--- config.mk ---
export PLATFORM = ihp-sg13g2
export DESIGN_NAME = loop_arbiter
export DESIGN_NICKNAME = d
export VERILOG_FILES = /design/src/rtl/loop_arbiter_pkg.sv /design/src/rtl/loop_arbiter_rr_select.sv /design/src/rtl/loop_arbiter.sv
export SDC_FILE = /design/constraint.sdc
export NUM_CORES = 1
export LEC_CHECK = 0
export BUFFER_PORTS_ARGS = -buffer_cell sg13g2_buf_2
export CORE_MARGIN = 20
export CORE_UTILIZATION = 50
export DETAILED_ROUTE_END_ITERATION = 10
export PLACE_DENSITY = 0.74
export SLEW_MARGIN = 30
export SYNTH_ARGS = -nofsm -noshare
export SYNTH_HDL_FRONTEND = slang
export SYNTH_SLANG_ARGS = --single-unit
--- constraint.sdc ---
create_clock -name clk -period 1.2 [get_ports clk]
set_input_delay 0.24 -clock clk [delete_from_list [all_inputs] [get_ports clk]]
set_output_delay 0.24 -clock clk [all_outputs]
set_load 0.02 [all_outputs]
--- src/rtl/loop_arbiter_pkg.sv ---
// loop_arbiter_pkg
//   Shared definitions for the loop arbiter: FSM state encoding and the
//   field layout of the channel-history and loop-result bundles, plus
//   pack helpers so the top level and the channel/loop instances agree
//   on where each field sits.
package loop_arbiter_pkg;

  typedef enum logic [1:0] {
    ST_IDLE  = 2'd0,
    ST_ISSUE = 2'd1,
    ST_WAIT  = 2'd2
  } state_e;

  // Channel-history bundle (LSB offsets)
  localparam int REQ_E_LSB     = 0;    // early I2+Q2, 16b
  localparam int REQ_P_LSB     = 16;   // prompt I2+Q2, 16b
  localparam int REQ_L_LSB     = 32;   // late I2+Q2, 16b
  localparam int REQ_IQK_LSB   = 48;   // prompt IQ, epoch k, 16b
  localparam int REQ_IQKM1_LSB = 64;   // prompt IQ, epoch k-1, 16b
  localparam int REQ_WDF_LSB   = 80;   // w_df, 24b
  localparam int REQ_WDFD_LSB  = 104;  // w_df_dot, 24b
  localparam int REQ_BUNDLE_W  = 128;

  // Loop-result bundle (LSB offsets)
  localparam int RES_IQK_LSB   = 0;    // iq_prompt_k, 16b
  localparam int RES_DOP_LSB   = 16;   // doppler_inc_kp1, 24b
  localparam int RES_WDF_LSB   = 40;   // w_df_kp1, 24b
  localparam int RES_WDFD_LSB  = 64;   // w_df_dot_kp1, 16b
  localparam int RES_DPHI_LSB  = 80;   // ca_dphi_kp1, 16b
  localparam int RES_BUNDLE_W  = 96;

  function automatic logic [REQ_BUNDLE_W-1:0] pack_req(
    input logic [15:0] e, p, l, iqk, iqkm1,
    input logic [23:0] wdf, wdfd
  );
    logic [REQ_BUNDLE_W-1:0] b;
    b = '0;
    b[REQ_E_LSB     +: 16] = e;
    b[REQ_P_LSB     +: 16] = p;
    b[REQ_L_LSB     +: 16] = l;
    b[REQ_IQK_LSB   +: 16] = iqk;
    b[REQ_IQKM1_LSB +: 16] = iqkm1;
    b[REQ_WDF_LSB   +: 24] = wdf;
    b[REQ_WDFD_LSB  +: 24] = wdfd;
    return b;
  endfunction

  function automatic logic [RES_BUNDLE_W-1:0] pack_res(
    input logic [15:0] iqk,
    input logic [23:0] dop, wdf,
    input logic [15:0] wdfd, dphi
  );
    logic [RES_BUNDLE_W-1:0] b;
    b = '0;
    b[RES_IQK_LSB  +: 16] = iqk;
    b[RES_DOP_LSB  +: 24] = dop;
    b[RES_WDF_LSB  +: 24] = wdf;
    b[RES_WDFD_LSB +: 16] = wdfd;
    b[RES_DPHI_LSB +: 16] = dphi;
    return b;
  endfunction

endpackage

--- src/rtl/loop_arbiter_rr_select.sv ---
// rr_select
//   Combinational round-robin priority encoder. Searches pending starting
//   at last_grant+1 (mod NUM_CH) and reports the first set bit.
//   pending    in   NUM_CH  request vector
//   last_grant in   IDX_W   most recently granted channel
//   found      out  1       any request present
//   grant_idx  out  IDX_W   winning channel (0 when none found)
module rr_select #(
  parameter int NUM_CH = 4,
  parameter int IDX_W  = 2
) (
  input  logic [NUM_CH-1:0] pending,
  input  logic [IDX_W-1:0]  last_grant,
  output logic              found,
  output logic [IDX_W-1:0]  grant_idx
);

  logic [IDX_W-1:0] cand;

  // Walk from the farthest offset to the nearest so the closest pending
  // channel after last_grant overwrites any earlier hit.
  always_comb begin
    found     = 1'b0;
    grant_idx = '0;
    cand      = '0;
    for (int off = NUM_CH; off >= 1; off--) begin
      cand = IDX_W'((int'(last_grant) + off) % NUM_CH);
      if (pending[cand]) begin
        found     = 1'b1;
        grant_idx = cand;
      end
    end
  end

endmodule

--- src/rtl/loop_arbiter.sv ---
// loop_arbiter
//   Time-shares one tracking-loop datapath among NUM_CH correlator channels.
//   Captures per-channel history bundles, grants the loop round-robin and
//   returns each result to its owner as a one-cycle strobe.
//   clk         in   1             system clock
//   reset       in   1             synchronous, active-high
//   req_valid   in   NUM_CH        per-channel bundle strobe
//   req_data    in   NUM_CH*REQ_W  per-channel bundles, ch c at [c*REQ_W +: REQ_W]
//   loop_start  out  1             launches the loop
//   loop_data   out  REQ_W         bundle to the loop, stable through service
//   loop_ready  in   1             loop result valid
//   loop_result in   RES_W         loop result
//   res_valid   out  NUM_CH        one-hot result strobe to owner
//   res_data    out  RES_W         result bundle
//   busy        out  1             ISSUE or WAIT
//   overrun     out  NUM_CH        sticky, strobe while pending/in service
//   timeout     out  1             sticky, loop did not answer in time
//
// state | meaning
// IDLE  | no transaction; pick next pending channel
// ISSUE | loop_start pulse, winner's bundle copied to service register
// WAIT  | waiting for loop_ready or the timeout count
module loop_arbiter
  import loop_arbiter_pkg::*;
#(
  parameter int NUM_CH  = 4,
  parameter int REQ_W   = REQ_BUNDLE_W,
  parameter int RES_W   = RES_BUNDLE_W,
  parameter int TIMEOUT = 1023
) (
  input  logic                    clk,
  input  logic                    reset,
  input  logic [NUM_CH-1:0]       req_valid,
  input  logic [NUM_CH*REQ_W-1:0] req_data,
  output logic                    loop_start,
  output logic [REQ_W-1:0]        loop_data,
  input  logic                    loop_ready,
  input  logic [RES_W-1:0]        loop_result,
  output logic [NUM_CH-1:0]       res_valid,
  output logic [RES_W-1:0]        res_data,
  output logic                    busy,
  output logic [NUM_CH-1:0]       overrun,
  output logic                    timeout
);

  localparam int IDX_W = (NUM_CH > 1) ? $clog2(NUM_CH) : 1;
  localparam int CNT_W = $clog2(TIMEOUT + 1);

  state_e                        state_q, state_d;
  logic [NUM_CH-1:0][REQ_W-1:0]  hold_q;
  logic [NUM_CH-1:0]             pending_q, pending_d;
  logic [NUM_CH-1:0]             overrun_q, overrun_d;
  logic [NUM_CH-1:0]             res_valid_q, res_valid_d;
  logic [NUM_CH-1:0]             grant_oh, svc_oh;
  logic [REQ_W-1:0]              svc_q, svc_d;
  logic [RES_W-1:0]              res_data_q, res_data_d;
  logic [IDX_W-1:0]              last_grant_q, last_grant_d;
  logic [IDX_W-1:0]              winner_q, winner_d;
  logic [IDX_W-1:0]              sel_idx;
  logic                          sel_found;
  logic [CNT_W-1:0]              cnt_q, cnt_d;
  logic                          timeout_q, timeout_d;

  rr_select #(
    .NUM_CH (NUM_CH),
    .IDX_W  (IDX_W)
  ) u_rr_select (
    .pending    (pending_q),
    .last_grant (last_grant_q),
    .found      (sel_found),
    .grant_idx  (sel_idx)
  );

  always_comb begin
    state_d      = state_q;
    winner_d     = winner_q;
    last_grant_d = last_grant_q;
    svc_d        = svc_q;
    cnt_d        = cnt_q;
    res_data_d   = res_data_q;
    res_valid_d  = '0;
    timeout_d    = timeout_q;
    grant_oh     = '0;
    svc_oh       = '0;
    loop_start   = 1'b0;
    loop_data    = svc_q;

    case (state_q)
      ST_IDLE: begin
        cnt_d = '0;
        if (sel_found) begin
          winner_d = sel_idx;
          state_d  = ST_ISSUE;
        end
      end
      ST_ISSUE: begin
        loop_start         = 1'b1;
        loop_data          = hold_q[winner_q];
        svc_d              = hold_q[winner_q];
        grant_oh[winner_q] = 1'b1;
        svc_oh[winner_q]   = 1'b1;
        last_grant_d       = winner_q;
        cnt_d              = '0;
        state_d            = ST_WAIT;
      end
      ST_WAIT: begin
        svc_oh[winner_q] = 1'b1;
        if (loop_ready) begin
          res_data_d            = loop_result;
          res_valid_d[winner_q] = 1'b1;
          state_d               = ST_IDLE;
        end else if (cnt_q + CNT_W'(1) == CNT_W'(TIMEOUT)) begin
          // Loop has had TIMEOUT cycles in WAIT; give up on it.
          timeout_d = 1'b1;
          state_d   = ST_IDLE;
        end else begin
          cnt_d = cnt_q + CNT_W'(1);
        end
      end
      default: state_d = ST_IDLE;
    endcase

    // A new strobe wins over the ISSUE clear of the same channel.
    pending_d = (pending_q & ~grant_oh) | req_valid;
    overrun_d = overrun_q | (req_valid & (pending_q | svc_oh));
  end

  always_ff @(posedge clk) begin
    if (reset) begin
      state_q      <= ST_IDLE;
      hold_q       <= '0;
      pending_q    <= '0;
      overrun_q    <= '0;
      res_valid_q  <= '0;
      svc_q        <= '0;
      res_data_q   <= '0;
      last_grant_q <= IDX_W'(NUM_CH - 1);
      winner_q     <= '0;
      cnt_q        <= '0;
      timeout_q    <= 1'b0;
    end else begin
      state_q      <= state_d;
      pending_q    <= pending_d;
      overrun_q    <= overrun_d;
      res_valid_q  <= res_valid_d;
      svc_q        <= svc_d;
      res_data_q   <= res_data_d;
      last_grant_q <= last_grant_d;
      winner_q     <= winner_d;
      cnt_q        <= cnt_d;
      timeout_q    <= timeout_d;
      for (int c = 0; c < NUM_CH; c++) begin
        if (req_valid[c]) hold_q[c] <= req_data[c*REQ_W +: REQ_W];
      end
    end
  end

  assign res_valid = res_valid_q;
  assign res_data  = res_data_q;
  assign busy      = (state_q == ST_ISSUE) || (state_q == ST_WAIT);
  assign overrun   = overrun_q;
  assign timeout   = timeout_q;

endmodule
==> results.py, run 1 <==
metrics = {
    "outcome": {
        "outcome": "finished with violations",
        "violations": "max-fanout violations, negative setup slack",
    },
    "worst_hold_path": {
        "hp-class": "in -> reg",
    },
    "sta": {
        "final_max_slew_violation_count": 0,
        "timing.final.crit_period_ps": 1602,
        "setup_repair_after_global_routing_missed_its_margin": "true",
        "transition_time_at_the_pin_with_the_least_slew_margin_ps": 241.0,
        "max_slew_margin": 0.9039,
        "final_hold_viol_count": 0,
        "fin_worst_skew_ps": 9.823,
        "setup_viol_count_final": 131,
        "final_min_period_over_clock_period": 1.335,
        "hold_slack_ps": 69.45,
        "max_fanout_violation_count": 1,
        "max_freq_mhz": 624.2,
        "layout_setup_ws_ps": -402.1,
    },
    "layout": {
        "design.final.nets": 6223,
        "antenna_diode_count": 0,
        "layout.filler_cells": 5245,
        "post-route-util": 0.7244,
        "multi_input_comb_area_sq_mm": 0.02474,
        "regArea_sq_mm": 0.03748,
        "syn2layout_area_growth_pct": 42.34,
        "layout_cell_share_with_drive_strength_beyond_1": 0.2265,
    },
    "drt": {
        "vias_per_cell": 5.629,
        "vias": 31559,
        "detailroute.wirelength.metal4_um": 9667,
        "post-route-drc-count": 0,
        "drt_pass1_iterations": 5,
        "route.detailed.wl_per_inst_um": 32.08,
        "routed-wl-metal3_um": 76830,
        "route.final.wire_length_um": 179900,
        "route.top_layer_used": "Metal5",
        "drt-initial-drc-count": 1919,
        "ant_nets": 0,
        "route.layer.metal2.wl_um": 93220,
    },
    "setup_path": {
        "critical_path_arrival_ps": 1360,
        "critical_path.max_stage_delay_ps": 250,
        "cp_max_fo": 8,
        "crit_path_cell_trace": "buf_16, buf_16, buf_16, mux4_1, mux2_1, buf_8",
        "critical_path_required_ps": 960,
        "critical-path-slowest-cell": "sg13g2_dfrbpq_2",
        "setup.worst_path.class": "reg -> out",
        "crit_path_end_kind": "output port",
        "cp_common_cell": "sg13g2_buf_16",
        "start_kind": "flip-flop",
    },
    "yosys": {
        "synth.area.top_cells": "sg13g2_dfrbpq_1 (57%), sg13g2_a21oi_1 (8.6%), sg13g2_nand2_1 (7.9%)",
        "synth_compound_area_frac": 0.08818,
        "synth_cell_types": 31,
        "synth_commonest_cells": "sg13g2_dfrbpq_1 (765), sg13g2_nand2_1 (710), sg13g2_a21oi_1 (620)",
        "synth_top_flop_cell": "sg13g2_dfrbpq_1",
        "synth-seq-cells": 765,
        "yosysTopAreaCell": "sg13g2_dfrbpq_1",
        "synth_cells": 3370,
        "synth_xor_area_frac": 0.001781,
        "synth.top_cell.area_share": 0.5749,
        "yosys.area_share.simple": 0.1779,
        "avgSynthCellArea_sq_um": 19.34,
        "synth_sequential_area_ratio": 0.5749,
        "synth_comb_area_leader": "simple AND/OR/NAND/NOR gates",
        "syn_area_sq_mm": 0.06518,
        "mux_contribution_to_synthesized_area": 0.1107,
        "yosysMostFrequentCell": "sg13g2_dfrbpq_1",
        "yosysWarningCount": 1,
    },
    "clocking": {
        "clk_pin_slew_ps": 30,
        "buffer_cell_driving_the_clock_tree_root": "sg13g2_buf_16",
        "ctsLongestPathBuffers": 3,
        "htree_num_levels": 4,
        "clkSinkCount": 765,
        "numCtsBuffers": 113,
        "clk-insertion-delay-late_ps": 350,
        "tritoncts": "built",
    },
    "global_route": {
        "antenna_found_initial": 0,
        "first_pass_grt_wire_length_um": 255600,
        "grt_util_all_layers": 0.1397,
        "grt_remaining_overflow": 0,
        "grt_pass1_vias": 32402,
        "maximum_number_of_pins_on_one_net_before_global_route_repair": 17,
    },
    "floorplan": {
        "placementRows": 94,
        "taps": 0,
        "top_level_port_count": 850,
        "die_height_um": 401.1,
        "design.die.area_sq_mm": 0.1608,
        "initial_utilization": 0.5089,
        "core_area_sq_mm": 0.1281,
        "die_width_um": 401.1,
    },
    "power_and_ir_drop": {
        "ir_worst_vdd_mv": 20.79,
        "cellPowerDensity_mw_per_mm2": 717.4,
        "cellLeakagePower_nw": 3039,
    },
    "placed_design": {
        "placement.io_buffers": 849,
        "dp_hpwl_um": 138800,
        "globalplace.congestion": 0.6125,
    },
    "flow_run": {
        "maxCapViolations": 0,
    },
}
-- layout make-up --
class / instances / area share
inverter: 8 / 0.0004693
multi-input combinational: 2313 / 0.2666
clock buffer: 114 / 0.05550
sequential: 765 / 0.4040
timing repair buffer: 1642 / 0.2136
tie: 765 / 0.05984
-- path summary, 6_finish.rpt --
path / startpoint / endpoint / slack (ps) / cells past startpoint
hold / removal: req_data[397] / hold_q[397] / 70 / 3
setup reg to reg: winner_q[0] / svc_q[73] / -10 / 8
hold reg to reg: overrun[3] / overrun[3] / 290 / 2
setup / recovery: winner_q[1] / loop_data[77] / -400 / 6
-- metrics by stage --
| step | setup TNS (ps) | worst slack (ps) | total power, mW | instance area (sq um) | instances |
|---|---|---|---|---|---|
| after floorplan | 0 | 68.05 | 41.13 | 70730 | 4134 |
| after global placement | -12470 | -218.0 | 44.14 | 82160 | 5251 |
| after detailed placement | -17690 | -382.2 | 44.26 | 82200 | 5257 |
| after CTS | -57790 | -506.0 | 66.26 | 91930 | 5583 |
| after global routing | -64240 | -549.5 | 68.11 | 92780 | 5607 |
| final | -43740 | -402.1 | 66.56 | 92780 | 5607 |
-- registers in the layout (all words and copies together) (netlist names) --
register and flops:
res_data 96, pending_q 4, hold_q 512, winner_q 2
timeout 1, svc_q 128, cnt_q 10, last_grant_q 2
state_q 2, overrun 4, res_valid 4
-- critical path: cells and delay by family, from the launching register on --
family | cells | cell delay (ps)
mux | 2 | 370
buf+inv | 4 | 380
flops | 1 | 250
-- cells in the final DEF (no fill, tap or decap), types with 6 or more instances in the layout --
master	Yosys	layout
sg13g2_buf_2	139	868
sg13g2_tiehi	1	765
sg13g2_dfrbpq_1	765	761
sg13g2_nand2_1	710	710
sg13g2_a21oi_1	620	620
sg13g2_nand2b_1	521	520
sg13g2_buf_1	95	330
sg13g2_dlygate4sd3_1	0	192
sg13g2_buf_8	35	165
sg13g2_buf_16	0	154
sg13g2_mux4_1	128	128
sg13g2_nor2b_1	132	128
sg13g2_mux2_1	129	106
sg13g2_buf_4	14	47
sg13g2_mux2_2	0	23
sg13g2_nor2_1	15	15
sg13g2_o21ai_1	9	9
sg13g2_inv_1	8	8
sg13g2_nand3_1	7	7
sg13g2_nor2b_2	2	6
sg13g2_xor2_1	6	6
sg13g2_nand4_1	6	6
-- logic make-up after synthesis --
kind of cell	count (synthesis)
XOR/XNOR	8
other	1
multiplexers	257
AND/OR/NAND/NOR	1416
flip-flops	765
buffers and inverters	291
AO/OA/AOI/OAI	632
-- layer usage --
layer,track usage,up-vias
Metal1,-,15755
Metal4,0.009931,16
Metal2,0.3457,14726
Metal5,0,-
Metal3,0.2166,1062
-- timing repair --
action | in CTS | in global routing
hold buffers | 183 | 9
pin swaps | 1 | 1
hold endpoints to repair | 183 | 9
gates resized for setup | 140 | 78
setup buffers | 36 | 33
endpoints found under the setup margin | 166 | 190
-- where the power goes --
part / internal (mW) / switching (mW) / total [mW]
clock network: 13.7 / 7.52 / 21.2
registers: 36.0 / 0.478 / 36.5
logic: 5.18 / 3.63 / 8.80
total: 54.9 / 11.6 / 66.6
Note: power is estimated with default switching activity, not from simulation.
==> run 2, diff against run 1 <==
CORE_ASPECT_RATIO = 1.1   (was unset)
==> results.py, run 2 (synthesized netlist as in run 1, its figures left out) <==
metrics = {
    "setup_path": {
        "cp_common_cell": "sg13g2_buf_8",
        "cp_max_fo": 8,
        "critical_path_required_ps": 960,
        "critical_path_arrival_ps": 1340,
        "start_kind": "flip-flop",
        "crit_path_end_kind": "output port",
        "setup.worst_path.class": "reg -> out",
        "cp_num_buf_inv": 3,
        "critical-path-slowest-cell": "sg13g2_dfrbpq_2",
        "cp_top_family": "multiplexers",
        "crit_path_cell_trace": "buf_8, buf_16, mux4_1, mux2_2, buf_8",
        "critical_path.max_stage_delay_ps": 250,
    },
    "sta": {
        "timing.final.crit_period_ps": 1579,
        "fin_worst_skew_ps": 11.25,
        "final_hold_viol_count": 0,
        "final_min_period_over_clock_period": 1.316,
        "setup_repair_after_global_routing_missed_its_margin": "true",
        "max_freq_mhz": 633.1,
        "hold_slack_ps": 63.36,
        "layout_setup_ws_ps": -379.5,
        "transition_time_at_the_pin_with_the_least_slew_margin_ps": 232.4,
        "final_max_slew_violation_count": 0,
        "max_fanout_violation_count": 1,
        "max_slew_margin": 0.9073,
        "setup_viol_count_final": 136,
    },
    "drt": {
        "route.final.wire_length_um": 184200,
        "vias": 32118,
        "drt-initial-drc-count": 2047,
        "vias_per_cell": 5.673,
        "route.detailed.wl_per_inst_um": 32.53,
        "drt_pass1_iterations": 5,
        "post-route-drc-count": 0,
        "ant_nets": 0,
    },
    "global_route": {
        "gr-max-usage-layer": "Metal2",
        "groute.layer.metal3.usage": 0.2121,
        "grt_remaining_overflow": 0,
        "antenna_found_initial": 1,
        "grt.metal4_usage": 0.007344,
        "grt_util_all_layers": 0.1387,
        "grtUsagemetal2": 0.3494,
        "maximum_number_of_pins_on_one_net_before_global_route_repair": 17,
        "first_pass_grt_wire_length_um": 255400,
        "grt_pass1_vias": 32062,
    },
    "floorplan": {
        "core_area_sq_mm": 0.1286,
        "top_level_port_count": 850,
        "design.die.area_sq_mm": 0.1609,
        "placementRows": 99,
        "die_height_um": 418.7,
        "die_width_um": 384.3,
        "initial_utilization": 0.5068,
        "taps": 0,
    },
    "layout": {
        "antenna_diode_count": 0,
        "design.final.nets": 6278,
        "layout.cells.most_common": "sg13g2_buf_2",
        "syn2layout_area_growth_pct": 44.26,
        "largest_register": "hold_q",
        "layout_cell_share_with_drive_strength_beyond_1": 0.2347,
        "leading_cell_types_in_the_layout_fill_and_taps_excluded": "sg13g2_buf_2 (863), sg13g2_tiehi (765), sg13g2_dfrbpq_1 (761)",
        "largest_register_ffs": 512,
    },
    "power_and_ir_drop": {
        "cellLeakagePower_nw": 3033,
        "cellPowerDensity_mw_per_mm2": 713.1,
        "ir_worst_vdd_mv": 23.27,
    },
    "placed_design": {
        "globalplace.congestion": 0.6355,
        "placement.io_buffers": 849,
        "preCtsSetupSlack_ps": -107.5,
        "dp_hpwl_um": 138900,
    },
    "clocking": {
        "tritoncts": "built",
        "buffer_cell_driving_the_clock_tree_root": "sg13g2_buf_16",
        "htree_num_levels": 4,
        "clk_pin_slew_ps": 30,
        "numCtsBuffers": 113,
        "clkSinkCount": 765,
        "ctsLongestPathBuffers": 3,
        "clk-insertion-delay-late_ps": 350,
    },
    "flow_run": {
        "maxCapViolations": 0,
    },
    "worst_hold_path": {
        "hp-class": "in -> reg",
    },
    "outcome": {
        "outcome": "finished with violations",
        "violations": "max-fanout violations, negative setup slack",
    },
}
run 2: changes by cell type in the layout (fill, tap and decap cells not counted), sizes merged:
| cell | change |
|---|---|
| buf | +42 |
| dlygate4sd3 | +13 |
run 2: worst register-to-register path, delay by kind of cell (launching register included):
kind | cells | stage delay (ps)
buffers and inverters | 8 | 700
AND/OR/NAND/NOR | 1 | 80
multiplexers | 2 | 420
flip-flops | 1 | 210
run 2: area by class of cell:
class | instances | area, sq um
Fill cell | 5126 | 34580
Inverter | 8 | 43.55
Multi-Input combinational cell | 2313 | 24940
Clock buffer | 114 | 5149
Sequential cell | 765 | 37480
Timing Repair Buffer | 1697 | 20860
Tie cell | 765 | 5552
run 2: metal layers:
metal / vias up / wire length (um)
Metal3: 1161 / 76610
Metal2: 15053 / 97390
Metal5: - / 101
Metal4: 16 / 10110
Metal1: 15888 / -
run 2: worst paths after layout:
| path | start | endpoint | slack [ps] | depth (start not counted) |
|---|---|---|---|---|
| setup / recovery | winner_q[0] | loop_data[29] | -380 | 5 |
| hold / removal | req_data[413] | hold_q[413] | 60 | 3 |
| setup reg to reg | winner_q[1] | svc_q[80] | -330 | 11 |
| hold reg to reg | timeout | timeout | 290 | 2 |
run 2: what timing repair did:
action / 4_1_cts / 5_1_grt
setup endpoints to repair: 133 / 178
gates resized for setup: 139 / 162
hold buffers: 185 / 20
endpoints found under the hold margin: 185 / 20
setup buffers: 53 / 74
pin swaps: 2 / 7
run 2: per-stage QoR:
step / std cells / utilization / power (mW) / TNS (ps) / instance area, sq um
6_report: 5662 / 0.7311 / 67.06 / -42260 / 94030
5_1_grt: 5662 / 0.7311 / 68.52 / -59860 / 94030
4_1_cts: 5613 / 0.7166 / 66.34 / -52300 / 92160
3_5_place_dp: 5262 / 0.6385 / 44.19 / -7007 / 82120
3_3_place_gp: 5254 / 0.6380 / 44.07 / -2610 / 82060
2_1_floorplan: 4134 / - / 41.13 / 0 / 70730
run 2: where the power goes:
group          switching [mW]  internal (mW)  total (mW)
clock                    7.60           13.7        21.3
sequential              0.497           36.0        36.5
combinational            3.73           5.47        9.20
==> run 3, diff against run 2 <==
ABC_AREA = 1   (was unset)
SKIP_LAST_GASP = 1   (was unset)
==> results.py, run 3 <==
metrics = {
    "global_route": {
        "grt_remaining_overflow": 0,
        "first_pass_grt_wire_length_um": 282800,
        "grt_util_all_layers": 0.1566,
        "maximum_number_of_pins_on_one_net_before_global_route_repair": 17,
        "grt_pass1_vias": 36220,
        "antenna_found_initial": 0,
    },
    "clocking": {
        "tritoncts": "built",
        "htree_num_levels": 4,
        "numCtsBuffers": 113,
        "clk_pin_slew_ps": 30,
        "clkSinkCount": 765,
        "ctsLongestPathBuffers": 3,
        "buffer_cell_driving_the_clock_tree_root": "sg13g2_buf_16",
        "clk-insertion-delay-late_ps": 350,
    },
    "floorplan": {
        "core_area_sq_mm": 0.1264,
        "placementRows": 98,
        "die_width_um": 381.8,
        "design.die.area_sq_mm": 0.1588,
        "initial_utilization": 0.5083,
        "taps": 0,
        "die_height_um": 416.0,
        "top_level_port_count": 850,
    },
    "yosys": {
        "synth.area.top_cells": "sg13g2_dfrbpq_1 (58%), sg13g2_o21ai_1 (10%), sg13g2_a21oi_1 (9.4%)",
        "synth.top_cell.area_share": 0.5832,
        "yosys.area_share.simple": 0.1203,
        "avgSynthCellArea_sq_um": 15.82,
        "yosysTopAreaCell": "sg13g2_dfrbpq_1",
        "synth_cell_types": 28,
        "synth_commonest_cells": "sg13g2_dfrbpq_1 (765), sg13g2_o21ai_1 (723), sg13g2_a21oi_1 (666)",
        "synth_comb_area_leader": "compound AO/OA/AOI/OAI gates",
        "yosysMostFrequentCell": "sg13g2_dfrbpq_1",
        "yosysWarningCount": 1,
        "synth_sequential_area_ratio": 0.5832,
        "syn_area_sq_mm": 0.06426,
        "mux_contribution_to_synthesized_area": 0,
        "synth-seq-cells": 765,
        "synth_cells": 4062,
        "synth_top_flop_cell": "sg13g2_dfrbpq_1",
        "synth_compound_area_frac": 0.2031,
        "synth_xor_area_frac": 0.0006777,
    },
    "drt": {
        "route.detailed.wl_per_inst_um": 31.04,
        "route.layer.metal2.wl_um": 100900,
        "routed-wl-metal3_um": 88720,
        "post-route-drc-count": 0,
        "drt-initial-drc-count": 2645,
        "ant_nets": 0,
        "detailroute.wirelength.metal4_um": 13160,
        "vias": 37184,
        "route.final.wire_length_um": 203000,
        "vias_per_cell": 5.685,
        "drt_pass1_iterations": 5,
    },
    "layout": {
        "leading_cell_types_in_the_layout_fill_and_taps_excluded": "sg13g2_buf_2 (944), sg13g2_tiehi (765), sg13g2_dfrbpq_1 (757)",
        "postLayoutCellArea_sq_mm": 0.09712,
        "largest_register_ffs": 512,
        "antenna_diode_count": 0,
        "syn2layout_area_growth_pct": 51.13,
        "layout.cells.most_common": "sg13g2_buf_2",
        "layout.filler_cells": 5101,
        "design.final.nets": 7157,
        "layout_cell_share_with_drive_strength_beyond_1": 0.2639,
        "largest_register": "hold_q",
    },
    "sta": {
        "transition_time_at_the_pin_with_the_least_slew_margin_ps": 278.4,
        "setup_repair_after_global_routing_missed_its_margin": "true",
        "final_hold_viol_count": 0,
        "max_freq_mhz": 548.2,
        "final_max_slew_violation_count": 0,
        "final_min_period_over_clock_period": 1.520,
        "hold_slack_ps": 61.80,
        "fin_setup_tns_ps": -66190,
        "setup_viol_count_final": 210,
        "max_slew_margin": 0.8890,
        "max_fanout_violation_count": 1,
        "fin_worst_skew_ps": 10.37,
        "layout_setup_ws_ps": -624.1,
        "timing.final.crit_period_ps": 1824,
    },
    "setup_path": {
        "cp_max_fo": 8,
        "critical_path_arrival_ps": 2040,
        "setup.worst_path.class": "reg -> reg",
        "critical_path_required_ps": 1420,
        "crit_path_end_kind": "flip-flop",
        "start_kind": "flip-flop",
    },
    "worst_hold_path": {
        "hp-class": "in -> reg",
    },
    "placed_design": {
        "globalplace.congestion": 0.6659,
        "placement.io_buffers": 849,
        "placed_cell_area_sq_mm": 0.08550,
        "dp_hpwl_um": 157700,
    },
    "power_and_ir_drop": {
        "cellPowerDensity_mw_per_mm2": 814.4,
        "finalPower_mw": 79.09,
        "cellLeakagePower_nw": 2687,
        "ir_worst_vdd_mv": 23.60,
    },
    "outcome": {
        "outcome": "finished with violations",
        "violations": "max-fanout violations, negative setup slack",
    },
    "flow_run": {
        "maxCapViolations": 0,
    },
}
## run 3: cell count changes after synthesis, sizes merged, moves of 131 or more
cell	previous run	this run
nand2b	521	3
inv	8	641
nor2	15	288
nand2	710	137
nor3	4	135
o21ai	9	723
## run 3: kinds of logic after synthesis
family                    count (synthesis)
AOI/OAI and AO/OA                      1426
other                                     1
buffers and inverters                   963
and+or+nand+nor                         904
DFF                                     765
xor gates and xnor gates                  3
## run 3: per-stage QoR
stage          setup slack, ps  utilization  std cells
5_1_grt                 -751.3       0.7682       6541
3_5_place_dp            -351.3       0.6763       6183
4_1_cts                 -583.0       0.7417       6426
3_3_place_gp            -339.1       0.6759       6176
2_1_floorplan           -50.87            -       4826
6_report                -624.1       0.7682       6541
## run 3: worst paths after layout
path                startpoint           end  slack, ps  cells past startpoint
setup / recovery   winner_q[1]     svc_q[70]       -620                     19
hold / removal    req_data[27]    hold_q[27]         60                      3
setup reg to reg   winner_q[1]     svc_q[70]       -620                     19
hold reg to reg   res_data[70]  res_data[70]        280                      2
## run 3: report_power, final
group	switching, mW	internal (mW)
combinational	9.74	10.1
clock	7.60	13.7
sequential	0.663	37.3
## run 3: per-layer routing
| metal | global-route usage | part of all wire | up-vias |
|---|---|---|---|
| Metal3 | 0.2504 | 0.44 | 1580 |
| Metal2 | 0.3826 | 0.50 | 17369 |
| Metal1 | - | - | 18199 |
| Metal5 | 0 | 0.0012 | - |
| Metal4 | 0.007582 | 0.065 | 36 |
## run 3: cell type report
class / instances / area [sq um] / area share
inverter: 641 / 3551 / 0.03656
tie: 765 / 5552 / 0.05717
multi-input combinational: 2333 / 22670 / 0.2335
timing repair buffer: 1923 / 22700 / 0.2337
sequential: 765 / 37490 / 0.3860
clock buffer: 114 / 5149 / 0.05302
## run 3: timing repair
item,in CTS,in global routing
pin swaps,63,135
gates resized for setup,196,262
endpoints found under the hold margin,42,35
hold buffers,42,35
endpoints found under the setup margin,346,326
setup buffers,90,120
## run 3: critical path, cell delays in order (launching register included)
cell             delay, ps
sg13g2_dfrbpq_2        210
sg13g2_buf_1            80
sg13g2_nand2_2         100
sg13g2_inv_4            50
sg13g2_buf_8            90
sg13g2_buf_16           80
sg13g2_buf_16           70
sg13g2_nand2_1          40
sg13g2_o21ai_1          70
sg13g2_nor4_2          190
sg13g2_buf_1           110
sg13g2_buf_1            70
sg13g2_buf_1            70
sg13g2_buf_1            60
sg13g2_buf_1            70
sg13g2_buf_1            70
sg13g2_buf_1            60
sg13g2_buf_1            60
sg13g2_buf_1            80
sg13g2_nor3_1           50
